==> src/rtl/btb_pkg.sv <==
// btb_pkg: shared constants and the saturating-counter step used by the branch target buffer.
package btb_pkg;
   localparam int ADDR_W_DEF = 16;
   localparam int PRED_ANY_HIT = 0;
   localparam int PRED_CTR_MSB = 1;
   // Counters are at most 4 bits wide, so the step works on a 4-bit value and w selects the ceiling.
   function automatic logic [3:0] sat_step(input logic [3:0] c, input logic up, input int w);
      logic [3:0] mx;
      mx = 4'((5'd1 << w) - 5'd1);
      return up ? ((c == mx) ? c : c + 4'd1) : ((c == 4'd0) ? c : c - 4'd1);
   endfunction
endpackage

==> src/rtl/btb_sat_counter.sv <==
// btb_sat_counter: CTR_W-wide saturating up/down step, shared by the update path.
module btb_sat_counter
   import btb_pkg::*;
#(
   parameter int CTR_W = 2
) (
   input  logic [CTR_W-1:0] ctr,
   input  logic             up,
   output logic [CTR_W-1:0] next
);
   assign next = CTR_W'(sat_step(4'(ctr), up, CTR_W));
endmodule

==> src/rtl/branch_target_buffer.sv <==
// branch_target_buffer: direct-mapped BTB with combinational lookup and registered updates.
module branch_target_buffer
   import btb_pkg::*;
#(
   parameter int ADDR_W    = ADDR_W_DEF,
   parameter int ENTRIES   = 16,
   parameter int CTR_W     = 2,
   parameter int PRED_MODE = PRED_CTR_MSB
) (
   input  logic              clk,
   input  logic              reset,
   input  logic [ADDR_W-1:0] lookup_pc,
   output logic              pred_hit,
   output logic              pred_taken,
   output logic [ADDR_W-1:0] pred_target,
   input  logic              upd_valid,
   input  logic [ADDR_W-1:0] upd_pc,
   input  logic              upd_taken,
   input  logic [ADDR_W-1:0] upd_target,
   input  logic              flush_all
);
   localparam int IDX_W = $clog2(ENTRIES);
   localparam int TAG_W = ADDR_W - IDX_W;
   logic [ENTRIES-1:0] valid;
   logic [TAG_W-1:0]   tag    [ENTRIES];
   logic [ADDR_W-1:0]  target [ENTRIES];
   logic [CTR_W-1:0]   ctr    [ENTRIES];
   logic [IDX_W-1:0]   li, ui;
   logic [TAG_W-1:0]   lt, ut;
   logic               upd_hit;
   logic [CTR_W-1:0]   ctr_next;
   assign li = lookup_pc[IDX_W-1:0];
   assign lt = lookup_pc[ADDR_W-1:IDX_W];
   assign ui = upd_pc[IDX_W-1:0];
   assign ut = upd_pc[ADDR_W-1:IDX_W];
   assign pred_hit    = valid[li] && (tag[li] == lt);
   assign pred_taken  = pred_hit && (PRED_MODE == PRED_ANY_HIT || ctr[li][CTR_W-1]);
   assign pred_target = pred_taken ? target[li] : '0;
   assign upd_hit     = valid[ui] && (tag[ui] == ut);
   btb_sat_counter #(.CTR_W(CTR_W)) u_ctr (
      .ctr  (ctr[ui]),
      .up   (upd_taken),
      .next (ctr_next)
   );
   always_ff @(posedge clk or posedge reset)
      if (reset) begin
         valid <= '0;
         for (int i = 0; i < ENTRIES; i++) ctr[i] <= '0;
      end else if (flush_all) begin
         valid <= '0;
      end else if (upd_valid && (upd_hit || upd_taken)) begin
         valid[ui] <= 1'b1;
         ctr[ui]   <= upd_hit ? ctr_next : CTR_W'(1 << (CTR_W - 1));
      end
   // Tag/target need no reset; a taken update rewrites them whether it hits or allocates.
   always_ff @(posedge clk)
      if (!reset && !flush_all && upd_valid && upd_taken) begin
         tag[ui]    <= ut;
         target[ui] <= upd_target;
      end
endmodule

==> config.mk <==
export PLATFORM = ihp-sg13g2
export DESIGN_NAME = branch_target_buffer
export DESIGN_NICKNAME = d
export VERILOG_FILES = /design/src/rtl/btb_pkg.sv /design/src/rtl/btb_sat_counter.sv /design/src/rtl/branch_target_buffer.sv
export SDC_FILE = /design/constraint.sdc
export NUM_CORES = 1
export LEC_CHECK = 0
export BUFFER_PORTS_ARGS = -buffer_cell sg13g2_buf_2
export CORE_AREA = 18 18 340 343
export DETAILED_ROUTE_END_ITERATION = 8
export DIE_AREA = 0 0 358 361
export HOLD_SLACK_MARGIN = 0.15
export SETUP_SLACK_MARGIN = 0.2
export SLEW_MARGIN = 20
export SYNTH_ARGS = -nofsm -noshare
export SYNTH_HDL_FRONTEND = slang
export SYNTH_HIERARCHICAL = 1
export SYNTH_SLANG_ARGS = --single-unit
export TNS_END_PERCENT = 10
==> constraint.sdc <==
create_clock -name clk -period 3.4 [get_ports clk]
set_input_delay 0.17 -clock clk [delete_from_list [all_inputs] [get_ports clk]]
set_output_delay 0.17 -clock clk [all_outputs]
set_load 0.005 [all_outputs]
== Word level (Yosys, flattened, before mapping) ==
Memory sizes are Yosys's and may differ from the RTL's.
Cells that the tools add are included.
Word-level totals
  memories: 2
  RAM bits: 448
  output and inout port bits: 18
  input port bits: 53
  logic and storage cells: 73
  bits in registers: 48
Operators by class
  reduce and logical (&&, ||, !) cells: 15
  bitwise gates (word level): 4
  equality and inequality tests: 3
  muxes and demuxes: 24
  add/sub/neg operators: 2
  order comparisons: 6
Memories
  target: depth 16, bits a word 16, read ports 1, clocked after memory_dff 0, write ports 1, RTL line branch_target_buffer.sv:26  | logic [ADDR_W-1:0] target [ENTRIES];
  tag: depth 16, bits a word 12, read ports 2, clocked after memory_dff 0, write ports 1, RTL line branch_target_buffer.sv:25  | logic [TAG_W-1:0] tag [ENTRIES];
Operator list (count)
  $mux 16: 3
  $bwmux 32: 1
  $eq 12x12->1: 2
  $mux 2: 9
  $bmux 2 s4: 2
  $or 16x16->16: 1
  $ge 5x5->1 const B: 2
  $lt 4x5->1 const B: 2
  $not 4->5: 2
  $logic_and 1x1->1: 9
  $bmux 1 s4: 2
  $demux 2 s4: 1
  $lt 5x1->1 const B: 1
  $mux 1: 5
  $demux 1 s4: 1
  $ge 4x1->1 const B: 1
  $add 2x1->2 const B: 1
  $eq 2x2->1 const B: 1
  $logic_not 1->1: 2
  $logic_not 2->1: 1
  $reduce_and 2->1: 1
  $reduce_bool 2->1: 1
  $sub 2x1->2 const B: 1
  $logic_or 1x1->1: 1
  $not 1->1: 1

== Longest topological paths before layout ==
Gate-level depths: netlist of run 1.
  depth in word-level cells: 9
  depth in mapped cells: 15
  mapped depth without buffers: 9

== Cells and area by module ==
The synthesis of run 1 kept the hierarchy.
By module, submodules not included
  branch_target_buffer: instances 1, sequential area each 24298.4 sq um, cells each 1714, area an instance 46162.8 sq um
  btb_sat_counter: instances 1, sequential area each 0.0 sq um, cells each 6, area an instance 54.4 sq um

== Least setup slack after synthesis of run 1 ==
OpenSTA, ideal clock, no wires.
  kind: input to register
  start: input upd_pc[0]
  end: register ctr[8] (netlist name)
  setup time: 0.117 ns
  slack: 1.407 ns
  arrival time: 1.877 ns
  buffers on the path: 6
  cell stages on the path: 14
  data required time: 3.283 ns
  cell sequence: buf_16 -> buf_8 -> buf_8 -> buf_1 -> mux4_1 -> mux4_1 -> nand2b_1 -> a21o_1 -> inv_1 -> or3_1 -> buf_4 -> buf_8 -> nor3_1 -> a21o_1
Between the ends
  word-level cells in the longest chain between the ends: 9
  elaborated cells between the ends (all ways): 26
  those cells by class: add/sub (2); order compare (2); eq/ne (2); mux (12); bitwise (1); reduce/logical (6); memory (1)
RTL lines
  start, declared: RTL line branch_target_buffer.sv:17  | input logic [ADDR_W-1:0] upd_pc,
  $not 4->5 (implied by the code) (*): RTL line branch_target_buffer.sv:41  | .ctr (ctr[ui]),
  $bmux 2 s4 (*): RTL line branch_target_buffer.sv:41
  $mux 2 (implied by the code) (*) (2 in a row): RTL line branch_target_buffer.sv:41
  $sub 2x1->2, or another cell as far along: RTL line btb_pkg.sv:10  | return up ? ((c == mx) ? c : c + 4'd1) : ((c == 4'd0) ? c : c - 4'd1);
  $mux 2: RTL line btb_pkg.sv:10
  $mux 2 (*): RTL line btb_pkg.sv:10
  net ctr_next[0]: RTL line branch_target_buffer.sv:31  | logic [CTR_W-1:0] ctr_next;
  $mux 2 (*): RTL line branch_target_buffer.sv:53  | ctr[ui] <= upd_hit ? ctr_next : CTR_W'(1 << (CTR_W - 1));
  $bwmux 32 (*): RTL line branch_target_buffer.sv:53
  end signal, assigned by index: RTL line branch_target_buffer.sv:53
  end, declared: RTL line branch_target_buffer.sv:27  | logic [CTR_W-1:0] ctr [ENTRIES];
The timed path passes the listed nets; every way through them passes the cells marked *. The select of a mux whose other input is x is not followed.
A chain may end at the register's enable or synchronous reset.

== Worst setup path in the final report of run 1 ==
  start: input lookup_pc[2]
  end: output pred_target[1]
Between the ends
  word-level cells in the longest chain between the ends: 6
  elaborated cells between the ends (all ways): 12
  those cells by class: eq/ne (1); mux (6); bitwise (1); reduce/logical (2); memory (2)
RTL lines
  start, declared: RTL line branch_target_buffer.sv:12  | input logic [ADDR_W-1:0] lookup_pc,
  parallel branches: the longest is 5 deep, another holds $mem_v2 16x12
  $mux 16 (*): RTL line branch_target_buffer.sv:38  | assign pred_target = pred_taken ? target[li] : '0;
  end, declared: RTL line branch_target_buffer.sv:15  | output logic [ADDR_W-1:0] pred_target,
Every way passes the cells marked *. The select of a mux whose other input is x is not followed.

==> key figures, run 1 <==
Timing
  • Period utilization: 87.64%
  • Rel. slew slack: 62.23%
  • Final Max Tran Viols: 0
  • Skew final: 0.01078 ns
  • Max-fanout violation count: 1
  • Final hold vios: 0
  • RSZ-0062 raised after global routing: false
  • TNS Setup: 0 ns
  • Max frequency: 335.6 MHz
  • Post-layout min period: 2.980 ns
  • Worst-Margin Slew: 0.9471 ns
  • Finish-stage setup viols: 0

Critical path
  • CP Capture Type: primary output
  • CP Launch Type: input port
  • Worst Path Arrival: 2.81 ns
  • Worst EP required: 3.23 ns
  • WS Path Type: input port to primary output
  • CP max FO: 8

Clock tree
  • PostCTS Resize Cnt: 0
  • Clk slew on worst S/H paths: 0.02 ns
  • Sink Count: 496
  • Root buf cell: buf_16
  • Max clock buf depth: 3
  • H-tree depth: 4
  • CTS tree: done
  • CTS Buf Count: 79
  • Clk Latency, worst-skew pair: 0.34 ns

Finish
  • Share of layout cells above drive strength 1: 8.685%
  • Most frequent cells in the layout: 496 x dfrbpq_1, 468 x mux2_1, 448 x tiehi
  • Final core utilization: 51.91%
  • Most common cell after layout, fill and taps aside: dfrbpq_1
  • Syn-to-layout area delta: 16.06%
  • Ant diodes: 0
  • Final nets: 2,448

Synth
  • Syn Area/Cell: 26.87 sq um
  • Synth area leader: dfrbpq_1
  • Count of cell types in the netlist: 37
  • Ranking of synthesized cells by area: dfrbpq_1 53%, mux2_1 18%, mux4_1 16%
  • Yosys top cell area share: 52.57%
  • Synth warnings: 4
  • FF+latch count, synth: 496
  • Sequential-to-total area share from yosys stat: 52.57%
  • Gate Count Post-Synth: 1,720
  • Mapped Area: 46,220 sq um

Hold path
  • Worst Hold Class: input port to flop

Global routing
  • Total grt overflow: 0
  • First-pass GRT wire length: 138,300 microns
  • Total GRT Usage: 9.448%
  • Initial antenna violation count: 0
  • Vias in the first global route: 16,830
  • Largest net degree at the start of global routing: 17

Pwr
  • PwrDens: 279.4 nW/um^2
  • Pleak: 3465 nW
  • Peak supply drop: 5.325 mV

Floorplan
  • Row count: 85
  • Num ports: 71
  • Chip Width: 358 microns
  • Die area: 129,200 sq um
  • Initial core utilization: 44.73%
  • Die height: 361 microns
  • Tap cells: 0
  • Placeable core area: 103,300 sq um

Detailed routing
  • DR vias/cell: 6.492
  • Initial drt markers: 791
  • Length of routed Metal3 wiring: 44,760 microns
  • Total wire length: 93,780 microns
  • Metal4 wire length: 1691 microns
  • Metal2 WL: 47,300 microns
  • DRC: 0
  • Routed Antenna Nets: 0
  • DR WL/cell: 39.16 microns
  • Drt first pass iters: 5
  • Detailed-route via count: 15,550

Status
  • Failing checks: fanout limit
  • Status: complete, but fails checks

Placement
  • IO buf count: 70
  • GP Congestion: 0.4667
  • Post-DP HPWL: 69,610 microns

Flow run
  • # Max-Cap Violations: 0
[cells in the mapped netlist]
cell and n:
mux4_1 200, nand2_1 47, nor2b_2 2, buf_2 41, nand2_2 15, xnor2_1 10
and2_1 2, nand3b_1 1, nor2b_1 15, nand4_1 8, or2_1 2, nor2_1 56
buf_4 49, nor3_1 13, a21oi_1 10, inv_1 38, nand2b_1 18, nor2_2 1
a21o_1 17, nor3_2 3, buf_1 78, xor2_1 18, mux2_1 468, or4_1 1
dfrbpq_1 496, mux2_2 3, and4_1 2, a22oi_1 26, tiehi 1, nor4_1 2
o21ai_1 37, buf_8 14, inv_2 2, a221oi_1 1, buf_16 10, nand3_1 11
or3_1 2
[flip-flops by register name, summed over array words and instances, names as in the netlist]
name / count
target: 256
tag: 192
ctr: 32
valid: 16
[stage by stage]
step                      instance area, sq um  setup slack (ns)  total power, mW  std cells  hold WS (ns)
after floorplan                          49460             1.407            9.526       2167        0.2840
after global placement                   49490            0.3700            9.738       2285        0.3005
after detailed placement                 49490            0.3905            9.759       2285        0.3025
after CTS                                53640            0.3784            15.00       2395        0.2079
after global routing                     53640            0.2663            15.34       2395        0.2128
final                                    53640            0.4203            14.99       2395        0.2616
[timing repair]
item                                   in CTS  in global routing
endpoints found under the hold margin      86                  0
setup buffers                               0                  0
hold buffers                               29                  0
[cell type report]
cell class / instances / area, sq um
clock buffer: 81 / 3674
fill: 5371 / 49690
inverter: 40 / 221.4
multi-input combinational: 991 / 19260
sequential: 496 / 24300
tie: 448 / 3251
timing repair buffer: 339 / 2938
[kinds of logic (layout without fill, tap and decap cells)]
family | Yosys count | count (layout) | share of synthesized area (%)
compound gates | 91 | 91 | 2.031
xor+xnor | 28 | 28 | 0.8794
buf+inv | 232 | 460 | 5.743
flops | 496 | 496 | 52.57
mux | 671 | 671 | 34.99
other cells | 1 | 448 | 0.01570
simple gates | 201 | 201 | 3.765
[routing by layer]
metal   vias up  track usage [%]  part of all wire (%)
Metal1     7856                -                     -
Metal2     7444            21.69                    50
Metal3      244            16.44                    48
Metal4        4          0.08064                   1.8
Metal5        -                0                 0.034
[worst max-delay path, cell delays in order]
cell     delay [ns]
buf_2          0.15
buf_2          0.19
buf_1          0.28
buf_1          0.21
mux4_1         0.26
mux4_1         0.20
xor2_1         0.10
nor3_1         0.23
nand4_1        0.35
buf_2          0.22
buf_1          0.17
nor2_1         0.16
buf_2          0.13
[power by group]
part / internal [mW] / switching [mW] / total (mW)
clock network: 3.46 / 1.79 / 5.25
registers: 8.46 / 0.194 / 8.66
logic: 0.653 / 0.426 / 1.08
[worst paths after layout]
kind / cells after the start / slack (ns) / from / end
worst max-delay path: 13 / 0.42 / lookup_pc[2] / pred_target[1]
worst min-delay path: 3 / 0.26 / upd_pc[9] / tag[7][5]
worst max register to register: 10 / 1.23 / valid[12] / ctr[2]
worst min register to register: 1 / 0.31 / ctr[20] / ctr[20]
max in group asynchronous: 7 / 1.91 / reset / valid[14]
min in group asynchronous: 3 / 0.54 / reset / ctr[24]
No activity file was read; power rests on OpenSTA's default activity.
==> inputs of run 2 (changes only) <==
- CORE_AREA: 18 18 340 343 -> 18 18 284 287
- DIE_AREA: 0 0 358 361 -> 0 0 302 305
- PLACE_DENSITY: unset -> 0.87
==> run 2 against run 1 <==
Fmax up 1.8%. The flow still finishes with violations (fanout limit). Flip-flop and latch count stayed put. First-iteration DRC count grew 30%. Clock skew fell by 0.0033 ns. Clock power shrank 1%. Non-clock buffer count is 3 lower.
==> key figures, run 2 (synthesized netlist as in run 1, its figures left out) <==
Finish
  • Most frequent cells in the layout: 496 x dfrbpq_1, 468 x mux2_1, 448 x tiehi (unchanged)
  • Final Cell Area: 53,610 sq um (was 53,640 sq um)
  • Non-filler cells, final: 2,392 (was 2,395)
  • Final nets: 2,445 (was 2,448)
  • Largest registers: target x256, tag x192, ctr x32 (unchanged)
  • Most flops, register: target (unchanged)
  • Largest register FFs: 256 (unchanged)
  • Filler cells: 2,466 (was 5,371)
  • Final core utilization: 76.33% (was 51.91%)
  • Syn-to-layout area delta: 16.00% (was 16.06%)
  • Ant diodes: 0 (unchanged)
  • Most common cell after layout, fill and taps aside: dfrbpq_1 (unchanged)
  • Share of layout cells above drive strength 1: 8.403% (was 8.685%)

Pwr
  • Pleak: 1464 nW (was 3465 nW)
  • Sequential share of power: 58.0% (was 57.7%)
  • PwrDens: 278.5 nW/um^2 (was 279.4 nW/um^2)
  • Peak supply drop: 5.946 mV (was 5.325 mV)
  • Sw Share: 15.89% (was 16.09%)
  • P_int: 12.56 mW (was 12.57 mW)
  • Share of total power in the clock network: 34.7% (was 35.1%)
  • Logic pwr share: 7.3% (was 7.2%)
  • Psw: 2.372 mW (was 2.411 mW)

Floorplan
  • Initial core utilization: 65.80% (was 44.73%)
  • Chip Width: 302 microns (was 358 microns)
  • Die height: 305 microns (was 361 microns)
  • Num ports: 71 (unchanged)
  • Tap cells: 0 (unchanged)
  • Die area: 92,110 sq um (was 129,200 sq um)
  • Row count: 70 (was 85)
  • Placeable core area: 70,240 sq um (was 103,300 sq um)

Critical path
  • Reg-to-reg slack, setup: 1.25 ns (was 1.23 ns)
  • Largest stage delay, worst path: 0.33 ns (was 0.35 ns)
  • CP dominant cell by count: buf_1 (was buf_2)
  • Reg2reg end: valid[8] (was ctr[2])
  • Crit path max-delay family: buffers and inverters (unchanged)
  • CP max FO: 8 (unchanged)
  • CP Capture Point: pred_target[9] (was pred_target[1])
  • CP Capture Type: primary output (unchanged)
  • CP Launch Type: input port (unchanged)
  • CP max stage cell: buf_1 (was nand4_1)
  • Critical path depth: 14 (was 13)
  • Critical path, cell by cell: buf_2 -> buf_1 -> buf_1 -> mux4_1 -> nand2b_1 -> o21ai_1 -> a21oi_1 -> xor2_1 -> nor4_1 -> nand4_1 -> buf_1 -> buf_1 -> nor2_1 -> buf_2 (was buf_2 -> buf_2 -> buf_1 -> buf_1 -> mux4_1 -> mux4_1 -> xor2_1 -> nor3_1 -> nand4_1 -> buf_2 -> buf_1 -> nor2_1 -> buf_2)
  • Crit path from: lookup_pc[3] (was lookup_pc[2])
  • Buf+Inv Stages, Crit Path: 6 (was 7)
  • WS Path Type: input port to primary output (unchanged)
  • R2R Path Start: tag[15][11] (was valid[12])
  • Reg2Reg Depth: 10 (unchanged)
  • Worst EP required: 3.23 ns (about the same)
  • Worst Path Arrival: 2.76 ns (was 2.81 ns)

Detailed routing
  • DRC: 0 (unchanged)
  • DR vias/cell: 6.775 (was 6.492)
  • Total wire length: 90,660 microns (was 93,780 microns)
  • Drt first pass iters: 4 (was 5)
  • Detailed-route via count: 16,210 (was 15,550)
  • Length of routed Metal3 wiring: 38,900 microns (was 44,760 microns)
  • Metal4 wire length: 4759 microns (was 1691 microns)
  • Routed Antenna Nets: 0 (unchanged)
  • Metal2 WL: 46,880 microns (was 47,300 microns)
  • DR WL/cell: 37.90 microns (was 39.16 microns)
  • Initial drt markers: 1,030 (was 791)

Placement
  • IO buf count: 70 (unchanged)
  • Placed Area: 49,440 sq um (was 49,490 sq um)
  • GP Congestion: 0.5021 (was 0.4667)
  • Placed Cells: 2,279 (was 2,285)
  • Placement Setup Slack: 0.5929 ns (was 0.3905 ns)
  • Post-DP HPWL: 66,570 microns (was 69,610 microns)

Timing
  • Final Max Tran Viols: 0 (unchanged)
  • Max-fanout violation count: 1 (unchanged)
  • RSZ-0062 raised after global routing: false (unchanged)
  • Final hold vios: 0 (unchanged)
  • Skew final: 0.007430 ns (was 0.01078 ns)
  • Rel. slew slack: 69.61% (was 62.23%)
  • TNS Setup: 0 ns (unchanged)
  • Worst-Margin Slew: 0.7619 ns (was 0.9471 ns)
  • Finish-stage setup viols: 0 (unchanged)
  • Post-layout min period: 2.927 ns (was 2.980 ns)
  • PnR worst setup slack: 0.4729 ns (was 0.4203 ns)
  • Max frequency: 341.6 MHz (was 335.6 MHz)
  • Period utilization: 86.09% (was 87.64%)

Global routing
  • Vias in the first global route: 17,100 (was 16,830)
  • Total grt overflow: 0 (unchanged)
  • Initial antenna violation count: 0 (unchanged)
  • First-pass GRT wire length: 135,500 microns (was 138,300 microns)
  • Total GRT Usage: 12.76% (was 9.448%)
  • Largest net degree at the start of global routing: 17 (unchanged)

Clock tree
  • Max clock buf depth: 3 (unchanged)
  • H-tree depth: 4 (unchanged)
  • Sink Count: 496 (unchanged)
  • Clk Latency, worst-skew pair: 0.40 ns (was 0.34 ns)
  • Clk slew on worst S/H paths: 0.02 ns (about the same)
  • Total setup buffers inserted after CTS: 0 (unchanged)
  • Root buf cell: buf_8 (was buf_16)
  • CTS tree: done (unchanged)
  • CTS Buf Count: 79 (unchanged)

Flow run
  • # Max-Cap Violations: 0 (unchanged)

Status
  • Status: complete, but fails checks (unchanged)
  • Failing checks: fanout limit (unchanged)

Hold path
  • Worst Hold Class: input port to flop (unchanged)
[run 2: metal layers]
layer / up-vias / GRT usage, % / share of wire (%)
Metal5: - / 0 / 0.14
Metal1: 7837 / - / -
Metal3: 564 / 19.95 / 43
Metal4: 14 / 0.9396 / 5.2
Metal2: 7790 / 31.22 / 52
[run 2: layout make-up]
type                    count  area [sq um]  share of cell area [%]
flip-flops and latches    496         24300                   45.32
multi-input cells         991         19260                   35.92
clock buffers              81          3652                   6.813
tie cells                 448          3251                   6.065
repair buffers            336          2930                   5.466
inverters                  40         221.4                  0.4129
[run 2: what timing repair did]
action,in CTS,in global routing
resized for setup,0,0
endpoints found under the hold margin,269,0
hold buffers,32,0
[run 2: power by group through the flow]
| stage | Sequential, mW | Clock (mW) | Combinational (mW) |
|---|---|---|---|
| finish | 8.66 | 5.18 | 1.09 |
| global route | 8.69 | 5.39 | 1.16 |
| CTS | 8.66 | 5.18 | 1.07 |
| detailed placement | 8.71 | 0 | 1.04 |
| global placement | 8.69 | 0 | 1.02 |
| floorplan | 8.63 | 0 | 0.899 |
[run 2: metrics by stage]
| step | power, mW | hold WS (ns) |
|---|---|---|
| global route | 15.24 | 0.2073 |
| floorplan | 9.526 | 0.2840 |
| CTS | 14.91 | 0.2008 |
| finish | 14.93 | 0.2559 |
| detailed placement | 9.753 | 0.3045 |
| global placement | 9.711 | 0.2995 |
[run 2: worst min-delay path by stage]
stage	start	endpoint	depth (start not counted)
6_report	upd_pc[2]	tag[8][4]	4
5_1_grt	upd_pc[2]	tag[8][4]	4
4_1_cts	upd_pc[2]	tag[8][4]	4
3_5_place_dp	ctr[30]	ctr[30]	1
3_3_place_gp	ctr[22]	ctr[22]	1
2_1_floorplan	ctr[7]	ctr[7]	2
[run 2: worst reg2reg max path, delay by kind of cell, from the launching register on]
| family | cells | stage delay, ns |
|---|---|---|
| mux | 2 | 0.34 |
| xor+xnor | 1 | 0.11 |
| compound gates | 3 | 0.37 |
| simple gates | 3 | 0.62 |
| flops | 1 | 0.20 |
| buf+inv | 1 | 0.40 |
==> inputs of run 3 (changes only) <==
- CAP_MARGIN: unset -> 20
- GPL_TIMING_DRIVEN: unset -> 0
==> run 3 against run 2 <==
Clock skew is 0.0014 ns lower. Routed wire length rose by 18%. Register-to-register slack got worse by 0.28 ns. The run still ends with fanout limit unresolved. Via count increased by 7.3%. Sequential power barely moved. Die area did not move. Largest power group unchanged.
==> key figures, run 3 (synthesized netlist as in run 1, its figures left out) <==
Floorplan
  • Die height: 305 microns (unchanged)
  • Initial core utilization: 65.80% (unchanged)
  • Die area: 92,110 sq um (unchanged)
  • Row count: 70 (unchanged)
  • Placeable core area: 70,240 sq um (unchanged)
  • Num ports: 71 (unchanged)
  • Tap cells: 0 (unchanged)
  • Chip Width: 302 microns (unchanged)

Finish
  • Largest registers: target x256, tag x192, ctr x32 (unchanged)
  • Most flops, register: target (unchanged)
  • Syn-to-layout area delta: 19.35% (was 16.00%)
  • Most frequent cells in the layout: 496 x dfrbpq_1, 468 x mux2_1, 448 x tiehi (unchanged)
  • Filler cells: 2,345 (was 2,466)
  • Share of layout cells above drive strength 1: 11.34% (was 8.403%)
  • Largest register FFs: 256 (unchanged)
  • Final Cell Area: 55,160 sq um (was 53,610 sq um)
  • Most common cell after layout, fill and taps aside: dfrbpq_1 (unchanged)
  • Ant diodes: 0 (unchanged)
  • Final nets: 2,522 (was 2,445)

Timing
  • Final hold vios: 0 (unchanged)
  • Post-layout min period: 3.159 ns (was 2.927 ns)
  • Skew final: 0.006036 ns (was 0.007430 ns)
  • Finish-stage setup viols: 0 (unchanged)
  • Rel. slew slack: 78.54% (was 69.61%)
  • Max frequency: 316.5 MHz (was 341.6 MHz)
  • Final Max Tran Viols: 0 (unchanged)
  • PnR worst setup slack: 0.2409 ns (was 0.4729 ns)
  • Worst-Margin Slew: 0.5382 ns (was 0.7619 ns)
  • RSZ-0062 raised after global routing: true (was false)
  • Max-fanout violation count: 1 (unchanged)
  • Period utilization: 92.92% (was 86.09%)

Pwr
  • PwrDens: 273.4 nW/um^2 (was 278.5 nW/um^2)
  • Pleak: 1405 nW (was 1464 nW)
  • Peak supply drop: 7.222 mV (was 5.946 mV)
  • Tot Pwr: 15.08 mW (was 14.93 mW)

Critical path
  • CP dominant cell by count: buf_2 (was buf_1)
  • Reg-to-reg slack, setup: 0.97 ns (was 1.25 ns)
  • Worst Path Arrival: 2.99 ns (was 2.76 ns)
  • WS Path Type: input port to primary output (unchanged)
  • Crit path max-delay family: buffers and inverters (unchanged)
  • Largest stage delay, worst path: 0.29 ns (was 0.33 ns)
  • Critical path, cell by cell: buf_2 -> buf_4 -> buf_2 -> buf_4 -> buf_2 -> mux4_1 -> nand3_1 -> nand3_1 -> o21ai_1 -> nor4_2 -> nand4_1 -> buf_2 -> buf_2 -> buf_2 -> buf_2 -> nor2_1 -> buf_2 (was buf_2 -> buf_1 -> buf_1 -> mux4_1 -> nand2b_1 -> o21ai_1 -> a21oi_1 -> xor2_1 -> nor4_1 -> nand4_1 -> buf_1 -> buf_1 -> nor2_1 -> buf_2)
  • CP Capture Type: primary output (unchanged)
  • CP Launch Type: input port (unchanged)
  • CP max stage cell: nand4_1 (was buf_1)
  • Buf+Inv Stages, Crit Path: 10 (was 6)
  • CP max FO: 8 (unchanged)
  • Worst EP required: 3.23 ns (about the same)

Detailed routing
  • Drt first pass iters: 5 (was 4)
  • Detailed-route via count: 17,390 (was 16,210)
  • Total wire length: 106,600 microns (was 90,660 microns)
  • Routed Antenna Nets: 0 (unchanged)
  • DR vias/cell: 7.045 (was 6.775)
  • DR WL/cell: 43.18 microns (was 37.90 microns)
  • Initial drt markers: 1,535 (was 1,030)
  • DRC: 0 (unchanged)

Clock tree
  • CTS tree: done (unchanged)
  • Max clock buf depth: 3 (unchanged)
  • Clk Latency, worst-skew pair: 0.41 ns (was 0.40 ns)
  • H-tree depth: 4 (unchanged)
  • Root buf cell: buf_8 (unchanged)
  • Sink Count: 496 (unchanged)
  • CTS Buf Count: 79 (unchanged)
  • Clk slew on worst S/H paths: 0.02 ns (about the same)

Placement
  • Post-DP HPWL: 79,100 microns (was 66,570 microns)
  • IO buf count: 33 (was 70)
  • Placed Area: 50,920 sq um (was 49,440 sq um)
  • GP Congestion: 0.4903 (was 0.5021)
  • Placement Setup Slack: -0.7263 ns (was 0.5929 ns)

Global routing
  • Largest net degree at the start of global routing: 17 (unchanged)
  • Total GRT Usage: 14.92% (was 12.76%)
  • Initial antenna violation count: 0 (unchanged)
  • Vias in the first global route: 17,610 (was 17,100)
  • First-pass GRT wire length: 152,900 microns (was 135,500 microns)
  • Total grt overflow: 0 (unchanged)

Status
  • Failing checks: fanout limit (unchanged)
  • Status: complete, but fails checks (unchanged)

Flow run
  • # Max-Cap Violations: 0 (unchanged)

Hold path
  • Worst Hold Class: input port to asynchronous set/reset pin (was input port to flop)
[run 3: cell count changes in the layout (fill, tap and decap cells not counted), moves of 3 or more]
cell	change
buf_1	+4
buf_4	+56
buf_8	+14
buf_2	-3
buf_16	+10
dlygate4sd3_1	-4
[run 3: final cells by class]
cell class                      instances  area, sq um  share of cell area [%]
Sequential cell                       496        24300                   44.05
Multi-Input combinational cell        991        19280                   34.94
Clock buffer                           81         3652                   6.621
Tie cell                              448         3251                   5.894
Buffer                                192         2433                   4.411
Timing Repair Buffer                  221         2030                   3.681
Inverter                               40        221.4                  0.4013
[run 3: per-stage QoR]
stage / utilization, % / TNS [ns] / hold slack [ns] / cells
3_5_place_dp: 72.49 / -17.11 / 0.3020 / 2359
4_1_cts: 78.47 / 0 / 0.1526 / 2468
6_report: 78.54 / 0 / 0.1831 / 2469
3_3_place_gp: 70.85 / 0 / 0.2974 / 2200
5_1_grt: 78.54 / 0 / 0.1741 / 2469
2_1_floorplan: - / 0 / 0.2840 / 2167
[run 3: path summary, 6_finish.rpt]
kind	endpoint	cells after the start	startpoint
setup / recovery	pred_target[8]	17	lookup_pc[2]
hold / removal	ctr[5]	3	reset
setup reg to reg	ctr[11]	13	tag[14][11]
hold reg to reg	ctr[20]	1	ctr[20]
max in group asynchronous	ctr[13]	4	reset
min in group clk	valid[1]	6	upd_taken
[run 3: where the power goes]
| part | switching (mW) | internal (mW) |
|---|---|---|
| sequential | 0.197 | 8.46 |
| clock | 1.78 | 3.44 |
| combinational | 0.503 | 0.702 |
[run 3: worst reg2reg max path: cells and delay by family (launching register included)]
| kind | cells | stage delay, ns |
|---|---|---|
| flip-flops | 1 | 0.20 |
| buffers and inverters | 4 | 0.58 |
| AO/OA/AOI/OAI | 3 | 0.37 |
| multiplexers | 2 | 0.35 |
| XOR/XNOR | 1 | 0.14 |
| AND/OR/NAND/NOR | 3 | 0.66 |
[run 3: what timing repair did]
item	in CTS	in global routing
pin swaps	2	3
hold buffers	28	0
setup buffers	0	1
hold endpoints to repair	161	0
gates resized for setup	27	11
setup endpoints to repair	31	52
[run 3: routing by layer]
metal	global-route usage, %	vias up	wire (microns)
Metal1	-	8022	-
Metal2	36.80	8511	53190
Metal3	23.21	827	45770
Metal4	0.9122	34	7384
Metal5	0.05633	-	263
